## src/rtl/oled_render_pkg.sv

```systemverilog
// Shared types and constants for the BCD-to-OLED frame renderer: FSM states,
// glyph geometry and the 5x7 numeral font (column bytes, bit0 = top row).
package oled_render_pkg;

  typedef enum logic [2:0] {
    ST_IDLE  = 3'd0,
    ST_SYNC  = 3'd1,
    ST_FETCH = 3'd2,
    ST_SEND  = 3'd3,
    ST_GAP   = 3'd4
  } state_t;

  localparam int GLYPH_W = 8;
  localparam logic [7:0] DASH_COL = 8'h08;

  // Indices 10..15 are non-BCD nibbles and all render as a dash.
  localparam logic [7:0] FONT_TABLE [16][8] = '{
    '{8'h3E, 8'h51, 8'h49, 8'h45, 8'h3E, 8'h00, 8'h00, 8'h00},
    '{8'h00, 8'h42, 8'h7F, 8'h40, 8'h00, 8'h00, 8'h00, 8'h00},
    '{8'h42, 8'h61, 8'h51, 8'h49, 8'h46, 8'h00, 8'h00, 8'h00},
    '{8'h21, 8'h41, 8'h45, 8'h4B, 8'h31, 8'h00, 8'h00, 8'h00},
    '{8'h18, 8'h14, 8'h12, 8'h7F, 8'h10, 8'h00, 8'h00, 8'h00},
    '{8'h27, 8'h45, 8'h45, 8'h45, 8'h39, 8'h00, 8'h00, 8'h00},
    '{8'h3C, 8'h4A, 8'h49, 8'h49, 8'h30, 8'h00, 8'h00, 8'h00},
    '{8'h01, 8'h71, 8'h09, 8'h05, 8'h03, 8'h00, 8'h00, 8'h00},
    '{8'h36, 8'h49, 8'h49, 8'h49, 8'h36, 8'h00, 8'h00, 8'h00},
    '{8'h06, 8'h49, 8'h49, 8'h29, 8'h1E, 8'h00, 8'h00, 8'h00},
    '{DASH_COL, DASH_COL, DASH_COL, DASH_COL, DASH_COL, 8'h00, 8'h00, 8'h00},
    '{DASH_COL, DASH_COL, DASH_COL, DASH_COL, DASH_COL, 8'h00, 8'h00, 8'h00},
    '{DASH_COL, DASH_COL, DASH_COL, DASH_COL, DASH_COL, 8'h00, 8'h00, 8'h00},
    '{DASH_COL, DASH_COL, DASH_COL, DASH_COL, DASH_COL, 8'h00, 8'h00, 8'h00},
    '{DASH_COL, DASH_COL, DASH_COL, DASH_COL, DASH_COL, 8'h00, 8'h00, 8'h00},
    '{DASH_COL, DASH_COL, DASH_COL, DASH_COL, DASH_COL, 8'h00, 8'h00, 8'h00}
  };

endpackage

```

## src/rtl/oled_digit_font_rom.sv

```systemverilog
// Registered glyph column lookup: one byte per (glyph, column), one cycle of
// latency; the blank input overrides the lookup with an all-zero column.
module oled_digit_font_rom
  import oled_render_pkg::*;
(
  input  logic       clk,
  input  logic       rst_n,
  input  logic       en,
  input  logic       blank,
  input  logic [3:0] glyph_idx,
  input  logic [2:0] glyph_col,
  output logic [7:0] byte_q
);

  // Output only moves on en, so a byte waiting for acceptance stays stable.
  always_ff @(posedge clk or negedge rst_n) begin
    if (!rst_n) begin
      byte_q <= 8'h00;
    end else if (en) begin
      byte_q <= blank ? 8'h00 : FONT_TABLE[glyph_idx][glyph_col];
    end
  end

endmodule

```

## src/rtl/bcd_oled_renderer.sv

```systemverilog
// Streams one page-mode frame per request to the SSD1306 driver: a sync to
// (0,0), then COLS*PAGES column bytes with the BCD digits on one text page.
module bcd_oled_renderer
  import oled_render_pkg::*;
#(
  parameter int DIGITS_NUM    = 6,
  parameter int COLS          = 128,
  parameter int PAGES         = 8,
  parameter int TEXT_PAGE     = 3,
  parameter int TEXT_X0       = 40,
  parameter int BLANK_LEADING = 1
) (
  input  logic                    clk_in,
  input  logic                    resetn_in,
  input  logic [4*DIGITS_NUM-1:0] digits_in,
  input  logic                    frame_stb_in,
  input  logic                    ready_in,
  output logic [7:0]              data_out,
  output logic                    write_stb_out,
  output logic                    sync_stb_out,
  output logic                    busy_out,
  output logic                    frame_done_out,
  output logic [2:0]              state_dbg
);

  // Handshake: a strobe (sync or write) transfers on a rising edge where it
  // and ready_in are both high; it is held with stable data until then, and
  // is followed by at least one low cycle.

  localparam int COL_W  = (COLS > 1) ? $clog2(COLS) : 1;
  localparam int PAGE_W = (PAGES > 1) ? $clog2(PAGES) : 1;
  localparam int TEXT_W = GLYPH_W * DIGITS_NUM;

  state_t                  state_q, state_d;
  logic [4*DIGITS_NUM-1:0] snap_q;
  logic [COL_W-1:0]        col_q;
  logic [PAGE_W-1:0]       page_q;
  logic                    pending_q, after_sync_q, last_q;
  logic                    latch, fetch_en, sync_stb, write_stb, done;
  logic                    sync_acc, write_acc;
  logic [DIGITS_NUM-1:0]   blank_mask;
  logic                    lead_zero;
  int                      k_i, d_i;
  logic                    in_text, glyph_blank;
  logic [3:0]              glyph_idx;
  logic [2:0]              glyph_col;
  logic                    col_last, page_last;

  always_ff @(posedge clk_in or negedge resetn_in) begin
    if (!resetn_in) state_q <= ST_IDLE;
    else            state_q <= state_d;
  end

  always_comb begin
    state_d   = state_q;
    latch     = 1'b0;
    fetch_en  = 1'b0;
    sync_stb  = 1'b0;
    write_stb = 1'b0;
    done      = 1'b0;
    case (state_q)
      ST_IDLE: begin
        if (frame_stb_in) begin
          latch   = 1'b1;
          state_d = ST_SYNC;
        end
      end
      ST_SYNC: begin
        sync_stb = 1'b1;
        if (ready_in) state_d = ST_GAP;
      end
      ST_GAP: begin
        if (after_sync_q) begin
          state_d = ST_FETCH;
        end else if (last_q) begin
          done = 1'b1;
          // A queued request restarts straight into SYNC with a fresh snapshot.
          if (pending_q || frame_stb_in) begin
            latch   = 1'b1;
            state_d = ST_SYNC;
          end else begin
            state_d = ST_IDLE;
          end
        end else begin
          state_d = ST_FETCH;
        end
      end
      ST_FETCH: begin
        fetch_en = 1'b1;
        state_d  = ST_SEND;
      end
      ST_SEND: begin
        write_stb = 1'b1;
        if (ready_in) state_d = ST_GAP;
      end
      default: state_d = ST_IDLE;
    endcase
  end

  assign sync_acc  = sync_stb & ready_in;
  assign write_acc = write_stb & ready_in;
  assign col_last  = (col_q == COL_W'(COLS - 1));
  assign page_last = (page_q == PAGE_W'(PAGES - 1));

  always_ff @(posedge clk_in or negedge resetn_in) begin
    if (!resetn_in) begin
      snap_q       <= '0;
      col_q        <= '0;
      page_q       <= '0;
      pending_q    <= 1'b0;
      after_sync_q <= 1'b0;
      last_q       <= 1'b0;
    end else begin
      if (latch) begin
        snap_q       <= digits_in;
        col_q        <= '0;
        page_q       <= '0;
        pending_q    <= 1'b0;
        after_sync_q <= 1'b0;
        last_q       <= 1'b0;
      end else if (frame_stb_in && (state_q != ST_IDLE)) begin
        pending_q <= 1'b1;
      end
      if (sync_acc) after_sync_q <= 1'b1;
      if (write_acc) begin
        after_sync_q <= 1'b0;
        last_q       <= col_last && page_last;
        if (col_last) begin
          col_q  <= '0;
          page_q <= page_last ? '0 : page_q + 1'b1;
        end else begin
          col_q <= col_q + 1'b1;
        end
      end
    end
  end

  // Leading-zero blanking walks down from the most significant digit.
  always_comb begin
    lead_zero  = 1'b1;
    blank_mask = '0;
    for (int i = DIGITS_NUM - 1; i >= 0; i--) begin
      lead_zero     = lead_zero & (snap_q[4*i +: 4] == 4'd0);
      blank_mask[i] = (BLANK_LEADING != 0) && (i != 0) && lead_zero;
    end
  end

  always_comb begin
    k_i         = int'(col_q) - TEXT_X0;
    in_text     = (int'(page_q) == TEXT_PAGE) && (k_i >= 0) && (k_i < TEXT_W);
    d_i         = in_text ? (DIGITS_NUM - 1 - k_i / GLYPH_W) : 0;
    glyph_idx   = 4'(snap_q >> (4 * d_i));
    glyph_col   = 3'(k_i % GLYPH_W);
    glyph_blank = !in_text || 1'(blank_mask >> d_i);
  end

  oled_digit_font_rom u_font_rom (
    .clk       (clk_in),
    .rst_n     (resetn_in),
    .en        (fetch_en),
    .blank     (glyph_blank),
    .glyph_idx (glyph_idx),
    .glyph_col (glyph_col),
    .byte_q    (data_out)
  );

  assign write_stb_out  = write_stb;
  assign sync_stb_out   = sync_stb;
  assign frame_done_out = done;
  assign busy_out       = (state_q != ST_IDLE);
  assign state_dbg      = state_q;

endmodule

```

## config.mk

```make
export PLATFORM = ihp-sg13g2
export DESIGN_NAME = bcd_oled_renderer
export DESIGN_NICKNAME = d
export VERILOG_FILES = /design/src/rtl/oled_render_pkg.sv /design/src/rtl/oled_digit_font_rom.sv /design/src/rtl/bcd_oled_renderer.sv
export SDC_FILE = /design/constraint.sdc
export NUM_CORES = 1
export LEC_CHECK = 0
export BUFFER_PORTS_ARGS = -buffer_cell sg13g2_buf_4
export CORE_ASPECT_RATIO = 0.7
export CORE_UTILIZATION = 30
export DETAILED_ROUTE_END_ITERATION = 10
export MAX_ROUTING_LAYER = Metal4
export PLACE_DENSITY = 0.45
export SLEW_MARGIN = 20
export SYNTH_ARGS = -nofsm -noshare
export SYNTH_HDL_FRONTEND = slang
export SYNTH_SLANG_ARGS = --single-unit
```

## constraint.sdc

```tcl
create_clock -name clk_in -period 1.9 [get_ports clk_in]
set_input_delay 0.19 -clock clk_in [delete_from_list [all_inputs] [get_ports clk_in]]
set_output_delay 0.19 -clock clk_in [all_outputs]
set_load 0.02 [all_outputs]
```

Word level (Yosys, flattened, before mapping)
Memory sizes are Yosys's and may differ from the RTL's.
Cells that the tools add are included.
{ "word_totals": {"reg_bits": 48, "romBits": 1024, "input_bits": 28, "elab_cells": 95, "memories": 1} }
{ "classes": {"addsub": 5, "order_cmp": 4, "eq_ne": 9, "shift": 2, "muxes": 37, "bitwise": 9, "n_reduce_logical": 20} }
{ "mem_list": {"columns": ["memory", "words", "width", "read_ports", "rd_ports_with_merged_regs", "write_ports", "line_no", "text"], "rows": [
  ["(no name shown)", 16, 64, 1, 0, 0, "oled_digit_font_rom.sv:20", "byte_q <= blank ? 8'h00 : FONT_TABLE[glyph_idx][glyph_col];"]
]} }
{ "ops": {"columns": ["operator", "n"], "rows": [
  ["$mux 64", 2],
  ["$add 32x1->32", 1],
  ["$mux 32", 1],
  ["$shr 24x32->4", 1],
  ["$shr 6x32->1", 1],
  ["$sub 4x32->32 const A", 1],
  ["$bmux 8 s3", 1],
  ["$mux 3", 8],
  ["$mux 8", 3],
  ["$mux 7", 3],
  ["$logic_not 4->1", 5],
  ["$mux 1", 17],
  ["$pmux 3 s4", 1],
  ["$eq 3x3->1 const B", 3],
  ["$ge 8x1->1 const B", 1],
  ["$lt 8x7->1 const B", 1],
  ["$sub 7x6->8 const B", 1],
  ["$add 7x1->7 const B", 1],
  ["$and 1x1->1", 7],
  ["$eq 7x7->1 const B", 1],
  ["$eq 3x2->1 const B", 2],
  ["$reduce_bool 3->1", 2],
  ["$ge 5x5->1 const B", 1],
  ["$not 4->5", 1],
  ["15 further kinds", 20]
]} }

Logic depth before layout (Yosys ltp)
Gate-level depths: netlist of run 1.
{ "depth": {"depth_word": 15, "depth_mapped": 13, "ltp_nobuf": 9} }

By module
A second synthesis of run 1 with hierarchy kept.
{ "hier_totals": {"cells_unflattened": 386, "hier_area_um2": 5847.2} }
{ "by_module_without_submodules": {"columns": ["module", "instances", "cells_per_inst", "area_each_um2", "seq_area_each_um2"], "rows": [
  ["bcd_oled_renderer", 1, 237, 3993.1, 1959.6],
  ["oled_digit_font_rom", 1, 149, 1854.1, 342.9]
]} }

Worst setup path after synthesis of run 1
OpenSTA, ideal clock, no wires.
{ "synth_timing": {"path_type": "register to register", "startpoint": "register col_q[5]", "endpoint": "register u_font_rom.byte_q[6]", "setup_time_ns": 0.125, "arrival_time_ns": 1.487, "t_required_ns": 1.775, "slack_ns": 0.288, "path_stages_with_launch": 12, "period_less_slack_ns": 1.612, "cell_sequence": "dfrbpq_1 buf_8 nor2b_2 a22oi_1 nand3b_1 a221oi_1 buf_4 nor2b_2 nand2_2 mux2_1 a221oi_1 o21ai_1"} }
{ "synth_between": {"elab_chain_len": 14} }
{ "synth_lines": {"columns": ["element", "line_no", "text"], "rows": [
  ["from (decl)", "bcd_oled_renderer.sv:36", "logic [COL_W-1:0] col_q;"],
  ["from (signal assigned)", "bcd_oled_renderer.sv:132", "col_q <= col_q + 1'b1;"],
  ["$sub 7x6->8 *", "bcd_oled_renderer.sv:149", "k_i = int'(col_q) - TEXT_X0;"],
  ["$and 1x1->1 (no line) / $ge 8x1->1 (equally long branches)", null, null],
  ["$add 32x1->32 (no line) / $logic_and 1x1->1 (equally long branches)", null, null],
  ["$sub 4x32->32 / $logic_and 1x1->1 (equally long branches)", "bcd_oled_renderer.sv:151, bcd_oled_renderer.sv:150", null],
  ["$mux 32", "bcd_oled_renderer.sv:151", "d_i = in_text ? (DIGITS_NUM - 1 - k_i / GLYPH_W) : 0;"],
  ["$shr 24x32->4", "bcd_oled_renderer.sv:152", "glyph_idx = 4'(snap_q >> (4 * d_i));"],
  ["$not 4->5 (implied by the code)", "oled_digit_font_rom.sv:20", null],
  ["$mem_v2 16x64", null, null],
  ["$mux 64 (implied by the code) (2 in series)", "oled_digit_font_rom.sv:20", null],
  ["$bmux 8 s3", "oled_digit_font_rom.sv:20", null],
  ["$mux 8 (implied by the code) (2 in series)", "oled_digit_font_rom.sv:20", null],
  ["$mux 8 *", "oled_digit_font_rom.sv:20", null],
  ["to (signal assigned)", "oled_digit_font_rom.sv:20", null],
  ["to (decl)", "oled_digit_font_rom.sv:12", "output logic [7:0] byte_q"]
]} }
Every way passes the cells marked *; elsewhere a longest branch is shown, timed or not. The select of a mux whose other input is x is not followed.
A chain may end at the register's enable or synchronous reset.

Worst setup path after layout of run 1
{ "layout_timing": {"startpoint": "register col_q[5]", "endpoint": "register u_font_rom.byte_q[4]"} }
The elaborated chain is that of the path after synthesis.

==> results of run 1 <==
-- flip-flops by register name, indices dropped and copies added, names as in the netlist --
register and cells:
after_sync_q 1, col_q 7, last_q 1, page_q 3, pending_q 1, snap_q 24
state_dbg 3, u_font_rom.byte_q 7
-- repair_timing --
action	CTS	global route
gates resized for setup	0	4
setup buffers	0	14
endpoints found under the setup margin	0	7
-- critical path, delay by kind of cell, from the launching register on --
kind                   cells  cell delay, ns
DFF                        1            0.24
and+or+nand+nor            5            0.73
buffers and inverters      2            0.27
AOI/OAI and AO/OA          4            0.42
-- logic make-up (layout without fill, tap and decap cells) --
logic type,after synthesis,count (layout)
compound gates,91,91
xor+xnor,2,2
buf+inv,40,142
flops,47,47
mux,28,28
other cells,1,1
simple gates,151,151
-- synthesized netlist by cell type (12+ instances only) --
| cell | number | share of area |
|---|---|---|
| dfrbpq_1 | 47 | 0.42 |
| nor3_1 | 15 | 0.025 |
| mux2_1 | 28 | 0.092 |
| nand2b_1 | 20 | 0.033 |
| a22oi_1 | 14 | 0.028 |
| nor2_1 | 23 | 0.030 |
| buf_1 | 12 | 0.016 |
| nand2_1 | 24 | 0.032 |
| nand3_1 | 13 | 0.021 |
| nor2b_1 | 12 | 0.020 |
| o21ai_1 | 47 | 0.078 |
| a21oi_1 | 19 | 0.031 |
| inv_1 | 15 | 0.015 |
-- layer usage --
layer | vias to the layer above | GRT usage
Metal2 | 1344 | 0.1156
Metal1 | 1526 | -
Metal5 | - | -
Metal3 | 45 | 0.1154
Metal4 | 0 | 0
-- how the worst max path moves through the flow --
stage | start | endpoint | slack [ns] | cells after the start
2_1_floorplan | col_q[5] | u_font_rom.byte_q[6] | 0.29 | 11
3_3_place_gp | col_q[3] | u_font_rom.byte_q[4] | 0.05 | 11
3_5_place_dp | col_q[3] | u_font_rom.byte_q[4] | 0.02 | 11
4_1_cts | col_q[3] | u_font_rom.byte_q[4] | 0.002 | 11
5_1_grt | col_q[4] | u_font_rom.byte_q[4] | -0.04 | 11
6_report | col_q[5] | u_font_rom.byte_q[4] | 0.1 | 11
-- power groups by stage --
stage               clock network [mW]  registers (mW)  logic (mW)
detailed placement                   0            1.97        1.46
CTS                              0.631            1.96        1.47
floorplan                            0            1.91        1.00
global placement                     0            1.97        1.49
global route                     0.675            1.99        1.67
finish                           0.612            1.95        1.52
-- layout by cell type (no fill, tap or decap), types with 4 or more instances in the layout --
cell,count
nand4_1,5
nand2_1,24
a21oi_1,19
buf_4,42
or2_1,5
nor4_1,7
nand3b_1,4
nand3_1,13
nor3_1,14
mux2_1,28
buf_1,60
a221oi_1,8
and2_1,8
nor2b_1,11
buf_2,10
a22oi_1,14
buf_8,13
nor2b_2,4
dfrbpq_1,46
inv_1,16
nor2_1,23
o21ai_1,47
nand2b_1,20
-- layout make-up --
class                   instances  area (um^2)  area share
inverters                      16        88.91     0.01331
repair buffers                116         1230      0.1842
clock inverters                 1        5.443   0.0008150
flip-flops and latches         47         2304      0.3450
tie cells                       1        7.258    0.001087
multi-input cells             272         2830      0.4238
clock buffers                   9        212.3     0.03178
-- metrics by stage --
stage | setup TNS [ns] | area [um^2] | utilization | setup slack (ns)
global route | -0.1331 | 6679 | 0.3778 | -0.03796
detailed placement | 0 | 6334 | 0.3583 | 0.01938
global placement | 0 | 6334 | 0.3583 | 0.04800
CTS | 0 | 6552 | 0.3706 | 0.002353
floorplan | 0 | 5494 | - | 0.2884
finish | 0 | 6679 | 0.3778 | 0.09747
==> results.toml, run 1 <==
[yosys]
netlist_area_um2 = 5494
synth_comb_area_leader = "simple AND/OR/NAND/NOR gates"
syn_nets = 388
synth.avg_cell_area_um2 = 15.26
synthFlopType = "dfrbpq_1"
synth-seq-cells = 47
synth_cells = 360
muxShareOfSynthArea = 0.09248
ys_seq_area_frac = 0.4191
synthSimpleGateAreaFrac = 0.2507
synth_compound_area_frac = 0.1647
synth_xor_area_frac = 0.005285
synth_cell_types = 33
ys_warn_count = 1

[timing]
setup_viol = 0
clock.fmax_ghz = 0.5548
drv_fanout = 0
slew_headroom = 0.8664
finalCritPeriodShare = 0.9487
finClkSkew_ns = 0.005902
holdWs_ns = 0.1746
fin_crit_ns = 1.803
slew_violations = 0
worst_slew_pin_slew_ns = 0.3350
grt_setup_unrepaired = "true"
final_hold_viol_count = 0

[clocking]
cts_buffers = 9
h-tree-depth = 3
ctsHoldBuffers = 0
path_clk_slew_ns = 0.03
cts.sinks = 47
cts_tree = "done"
cts_root_buf = "buf_8"
clockBufferDepth = 2
insertion_delay_ns = 0.18

[critical_path]
worstSetupEndpointType = "flop"
worst-r2r-cell-count = 11
r2r_slack_ns = 0.1
required_ns = 1.95
crit_arrival_ns = 1.85
slowest_delay_ns = 0.24
path_max_fanout = 8
rr_startpoint = "col_q[5]"
cpMaxStageDelayCell = "dfrbpq_1"
worstPathCellList = "nor2b_2 > a22oi_1 > nand3b_1 > a221oi_1 > buf_2 > buf_1 > nand2_2 > nand2_1 > and4_1 > a22oi_1 > o21ai_1"
r2r-end = "u_font_rom.byte_q[4]"
critical_path_class = "reg2reg"
crit_path_frequent_cell = "a22oi_1"
start_kind = "flop"

[floorplan]
start_util = 0.3108
dieArea_um2 = 29160
core_area_um2 = 17680
die_w_um = 196.7
rows = 29
ioPinCount = 43
die_h_um = 148.2
well_tap_count = 0

[drt]
wl_metal4_um = 227
firstDrtPassIters = 4
wl_metal2_um = 5211
wire_per_inst_um = 26.73
drt_wl_total_um = 12350
wl_metal3_um = 6910
dr.max_layer_used = "Metal4"
vias_per_cell = 6.310
drt_iter0_drc = 155
drc = 0
ant_nets = 0
vias = 2915

[global_routing]
antenna_found_initial = 0
grt_pass1_wl_um = 19580
grt_pass1_vias = 3153
grt_max_degree = 9
globalRouteTotalUtil = 0.08075
grt.overflow.total = 0

[power]
swShare = 0.2931
power_mw = 4.083
pwr-share-clk = 0.150
p_per_area_nw_per_um2 = 611.3
power_leakage_nw = 716.8
switchingPower_mw = 1.197
seqPwrFrac = 0.477
max-vdd-ir-drop_mv = 7.904
power.internal_mw = 2.886
combPwrFrac = 0.373

[final_layout]
instances_no_fill = 462
area_delta_synth_final_pct = 21.57
antenna_cells = 0
nets = 491
n_fill_cell = 1165
drive_above_1_share = 0.1623

[min_path]
worst_hold_path_type = "in2reg"
hold_path_startpoint = "digits_in[0]"
worstHoldPathCells = 3
whs_endpoint = "snap_q[0]"

[placed_design]
dp_hpwl_um = 9756
dp.cells = 438
globalplace.congestion = 0.6132
port_buffers = 41

[outcome]
status = "finished clean"

[flow_run]
maxCapViolCount = 0
No activity file was read; power rests on OpenSTA's default activity.
==> run 2, diff against run 1 <==
- CORE_UTILIZATION: 30 -> 59
- PLACE_DENSITY: 0.45 -> 0.81
==> results.toml, run 2 (same netlist as run 1, synthesis figures left out) <==
[final_layout]
largest_reg_flops = 24
n_fill_cell = 392
antenna_cells = 0
final_cell_mix = "buf_4 (54), buf_1 (51), o21ai_1 (47)"
max_flop_register = "snap_q"
drive_above_1_share = 0.1788
final_common_cell = "buf_4"
fin_area_um2 = 6528
area_delta_synth_final_pct = 18.82
reg_top3 = "snap_q x24, col_q x7, u_font_rom.byte_q x7"
nets = 482

[timing]
worst_slew_pin_slew_ns = 0.3300
fin_ws_ns = 0.02810
slew_violations = 0
fin_crit_ns = 1.872
slew_headroom = 0.8684
clock.fmax_ghz = 0.5342
finClkSkew_ns = 0.006823
finalCritPeriodShare = 0.9852
drv_fanout = 0
final_hold_viol_count = 0
setup_viol = 0

[critical_path]
worstSetupEndpointType = "flop"
required_ns = 2.01
path_max_fanout = 6
start_kind = "flop"
r2r-end = "u_font_rom.byte_q[4]"
cpMaxStageDelayCell = "nor4_1"
worstPathCellList = "buf_1 > xnor2_1 > nor3_2 > buf_1 > nor4_1 > a22oi_1 > buf_4 > or2_1 > inv_1 > and4_1 > a22oi_1 > o21ai_1"
r2r_slack_ns = 0.03
slowest_delay_ns = 0.23
crit_arrival_ns = 1.98
worst-r2r-cell-count = 12
rr_startpoint = "col_q[3]"
critical_path_class = "reg2reg"

[drt]
ant_nets = 0
vias = 3173
wire_per_inst_um = 27.03
vias_per_cell = 7.004
drc = 0
drt_wl_total_um = 12250
drt_iter0_drc = 289
firstDrtPassIters = 4

[global_routing]
grt_pass1_vias = 3036
grt_max_degree = 9
grt_pass1_wl_um = 18710
grt.overflow.total = 0
globalRouteTotalUtil = 0.1272
antenna_found_initial = 0

[placed_design]
dp_hpwl_um = 9179
port_buffers = 41
place_area_um2 = 6214
pre_cts_slack_ns = -0.01341
globalplace.congestion = 0.6455

[power]
p_per_area_nw_per_um2 = 586.7
power_leakage_nw = 178.0
max-vdd-ir-drop_mv = 7.442

[floorplan]
core_area_um2 = 8673
die_w_um = 150.3
start_util = 0.6335
ioPinCount = 43
dieArea_um2 = 17400
well_tap_count = 0
rows = 20
die_h_um = 115.7

[flow_run]
maxCapViolCount = 0

[clocking]
insertion_delay_ns = 0.24
path_clk_slew_ns = 0.05
cts_buffers = 9
h-tree-depth = 3
clockBufferDepth = 2
cts.sinks = 47
cts_tree = "done"
cts_root_buf = "buf_4"

[min_path]
whs_endpoint = "snap_q[0]"
worstHoldPathCells = 3
worst_hold_path_type = "in2reg"
hold_path_startpoint = "digits_in[0]"

[outcome]
status = "finished clean"
run 2: cell count changes in the layout (fill, tap and decap cells not counted), sizes merged:
| cell | before | now |
|---|---|---|
| buf | 125 | 116 |
run 2: critical path, delay by kind of cell (launching register included):
| family | cells | cell delay [ns] |
|---|---|---|
| and+or+nand+nor | 4 | 0.66 |
| buffers and inverters | 4 | 0.45 |
| AOI/OAI and AO/OA | 3 | 0.25 |
| DFF | 1 | 0.22 |
| xor gates and xnor gates | 1 | 0.17 |
run 2: repair_timing:
| item | 4_1_cts | 5_1_grt |
|---|---|---|
| setup buffers | 0 | 15 |
| hold buffers | 0 | 0 |
| gates resized for setup | 1 | 17 |
| pin swaps | 0 | 6 |
| setup endpoints to repair | 3 | 7 |
run 2: cell type report:
type	count	area, um^2	area share
clock buffers	9	130.6	0.02001
clock inverters	1	5.443	0.0008338
multi-input cells	272	2849	0.4364
tie cells	1	7.258	0.001112
flip-flops and latches	47	2310	0.3538
repair buffers	107	1138	0.1743
inverters	16	88.91	0.01362
run 2: through the flow:
| stage | utilization | total power [mW] | instances | setup TNS [ns] | hold slack, ns |
|---|---|---|---|---|---|
| floorplan | - | 2.909 | 360 | 0 | 0.2605 |
| global placement | 0.7165 | 3.302 | 428 | 0 | 0.2730 |
| detailed placement | 0.7165 | 3.331 | 428 | -0.02380 | 0.2805 |
| CTS | 0.7326 | 3.715 | 438 | 0 | 0.1066 |
| global route | 0.7527 | 4.027 | 453 | -0.4039 | 0.09220 |
| finish | 0.7527 | 3.830 | 453 | 0 | 0.1143 |
run 2: per-layer routing:
layer / vias to the layer above / GRT usage / wire (um)
Metal1: 1500 / - / -
Metal2: 1466 / 0.1983 / 5243
Metal3: 207 / 0.1682 / 6076
Metal4: 0 / 0.005092 / 925
Metal5: - / - / 0
run 2: report_power, final:
part | internal [mW] | switching, mW
registers | 1.77 | 0.169
clock network | 0.176 | 0.217
logic | 0.712 | 0.782
total | 2.66 | 1.17
run 2: worst max-delay path by stage:
| stage | start | endpoint | slack [ns] | depth (start not counted) |
|---|---|---|---|---|
| finish | col_q[3] | u_font_rom.byte_q[4] | 0.03 | 12 |
| CTS | col_q[3] | u_font_rom.byte_q[5] | 0.006 | 12 |
| floorplan | col_q[5] | u_font_rom.byte_q[6] | 0.29 | 11 |
| global route | col_q[3] | u_font_rom.byte_q[4] | -0.11 | 12 |
| global placement | col_q[5] | u_font_rom.byte_q[6] | 0.07 | 9 |
| detailed placement | col_q[6] | u_font_rom.byte_q[0] | -0.01 | 9 |
==> run 3, diff against run 2 <==
- CELL_PAD_IN_SITES_DETAIL_PLACEMENT: not set -> 0
- CELL_PAD_IN_SITES_GLOBAL_PLACEMENT: not set -> 2
- CORE_UTILIZATION: 59 -> 38
- PLACE_DENSITY: 0.81 -> 0.79
==> results.toml, run 3 (same netlist as run 1, synthesis figures left out) <==
[outcome]
status = "finished clean"

[global_routing]
grt_max_degree = 9
grt_pass1_vias = 2977
grt.overflow.total = 0
globalRouteTotalUtil = 0.09592
antenna_found_initial = 0
grt_pass1_wl_um = 18880

[critical_path]
path_max_fanout = 7
worstSetupEndpointType = "flop"
start_kind = "flop"
crit_arrival_ns = 1.84
r2r_slack_ns = 0.10
crit_start = "col_q[3]"
critical_path_class = "reg2reg"
required_ns = 1.95
rr_startpoint = "col_q[3]"

[drt]
firstDrtPassIters = 4
vias = 2944
wire_per_inst_um = 26.43
ant_nets = 0
drt_iter0_drc = 199
drc = 0
drt_wl_total_um = 12160
vias_per_cell = 6.400

[floorplan]
start_util = 0.3908
core_area_um2 = 14060
die_h_um = 135.6
dieArea_um2 = 24230
well_tap_count = 0
die_w_um = 178.7
ioPinCount = 43
rows = 26

[clocking]
ctsHoldBuffers = 0
insertion_delay_ns = 0.18
cts_tree = "done"
clockBufferDepth = 2
cts.sinks = 47
cts_buffers = 9
h-tree-depth = 3
path_clk_slew_ns = 0.03
cts_root_buf = "buf_8"

[power]
swShare = 0.2909
combPwrFrac = 0.376
power_leakage_nw = 501.4
pwr-share-clk = 0.148
max-vdd-ir-drop_mv = 8.100
power.internal_mw = 2.899
seqPwrFrac = 0.476
p_per_area_nw_per_um2 = 609.4
switchingPower_mw = 1.190

[final_layout]
drive_above_1_share = 0.1717
final_cell_mix = "buf_1 (56), o21ai_1 (47), dfrbpq_1 (44)"
fin_area_um2 = 6710
final_common_cell = "buf_1"
multi_input_area_um2 = 2834
reg_top3 = "snap_q x24, col_q x7, u_font_rom.byte_q x7"
largest_reg_flops = 24
n_fill_cell = 837
area_delta_synth_final_pct = 22.13
antenna_cells = 0
nets = 489
regArea_um2 = 2308
max_flop_register = "snap_q"

[timing]
finClkSkew_ns = 0.006367
finalCritPeriodShare = 0.9450
worst_slew_pin_slew_ns = 0.3398
final_hold_viol_count = 0
finalSetupTns_ns = 0
holdWs_ns = 0.1723
slew_headroom = 0.8645
drv_fanout = 0
clock.fmax_ghz = 0.5569
fin_ws_ns = 0.1044
fin_crit_ns = 1.796
setup_viol = 0
slew_violations = 0

[min_path]
worst_hold_path_type = "in2reg"
hold_path_startpoint = "digits_in[2]"

[flow_run]
maxCapViolCount = 0

[placed_design]
dp_hpwl_um = 9321
globalplace.congestion = 0.6176
place_area_um2 = 6242
pre_cts_slack_ns = 0.05426
port_buffers = 41
## run 3: cell types whose count changed in the layout (fill, tap and decap cells not counted), moves of 2 or more
cell / before / now
buf_8: 1 / 15
buf_4: 54 / 43
buf_1: 51 / 56
nor2_1: 21 / 23
nor2_2: 3 / 1
## run 3: metrics by stage
step | utilization | total power [mW] | cells
2_1_floorplan | - | 2.909 | 360
3_3_place_gp | 0.4440 | 3.394 | 427
3_5_place_dp | 0.4440 | 3.383 | 427
4_1_cts | 0.4595 | 3.998 | 437
5_1_grt | 0.4773 | 4.329 | 460
6_report | 0.4773 | 4.089 | 460
## run 3: final timing paths
path                       depth (start not counted)                   end
min in group asynchronous                          1  u_font_rom.byte_q[6]
setup reg to reg                                  11  u_font_rom.byte_q[4]
hold / removal                                     3             snap_q[2]
setup / recovery                                  11  u_font_rom.byte_q[4]
hold reg to reg                                    2                last_q
max in group asynchronous                          3             snap_q[6]
## run 3: layer usage
metal | global-route usage | vias up | wire, um
Metal1 | - | 1512 | -
Metal2 | 0.1443 | 1360 | 5194
Metal3 | 0.1321 | 72 | 6594
Metal4 | 0.0001906 | 0 | 367
Metal5 | - | - | 0
## run 3: repair_timing
item | CTS | global route
gates resized for setup | 0 | 11
endpoints found under the hold margin | 0 | 0
setup endpoints to repair | 0 | 7
setup buffers | 0 | 24
## run 3: area by class of cell
cell class | count | share of cell area
clock buffers | 9 | 0.03164
clock inverters | 1 | 0.0008112
inverters | 16 | 0.01325
multi-input cells | 272 | 0.4224
flip-flops and latches | 47 | 0.3440
tie cells | 1 | 0.001082
repair buffers | 114 | 0.1869
## run 3: power by group through the flow
stage / clock network [mW] / logic [mW] / registers (mW)
3_5_place_dp: 0 / 1.42 / 1.96
3_3_place_gp: 0 / 1.43 / 1.96
6_report: 0.607 / 1.54 / 1.94
5_1_grt: 0.662 / 1.68 / 1.99
4_1_cts: 0.624 / 1.42 / 1.95
2_1_floorplan: 0 / 1.00 / 1.91
## run 3: worst max-delay path, cell delays in order (launching register included)
cell      delay [ns]
dfrbpq_2        0.21
buf_2           0.14
xnor2_1         0.11
nor3_1          0.07
buf_1           0.10
nor4_1          0.17
a22oi_1         0.23
or2_1           0.22
inv_1           0.12
and4_1          0.17
a22oi_1         0.06
o21ai_1         0.05
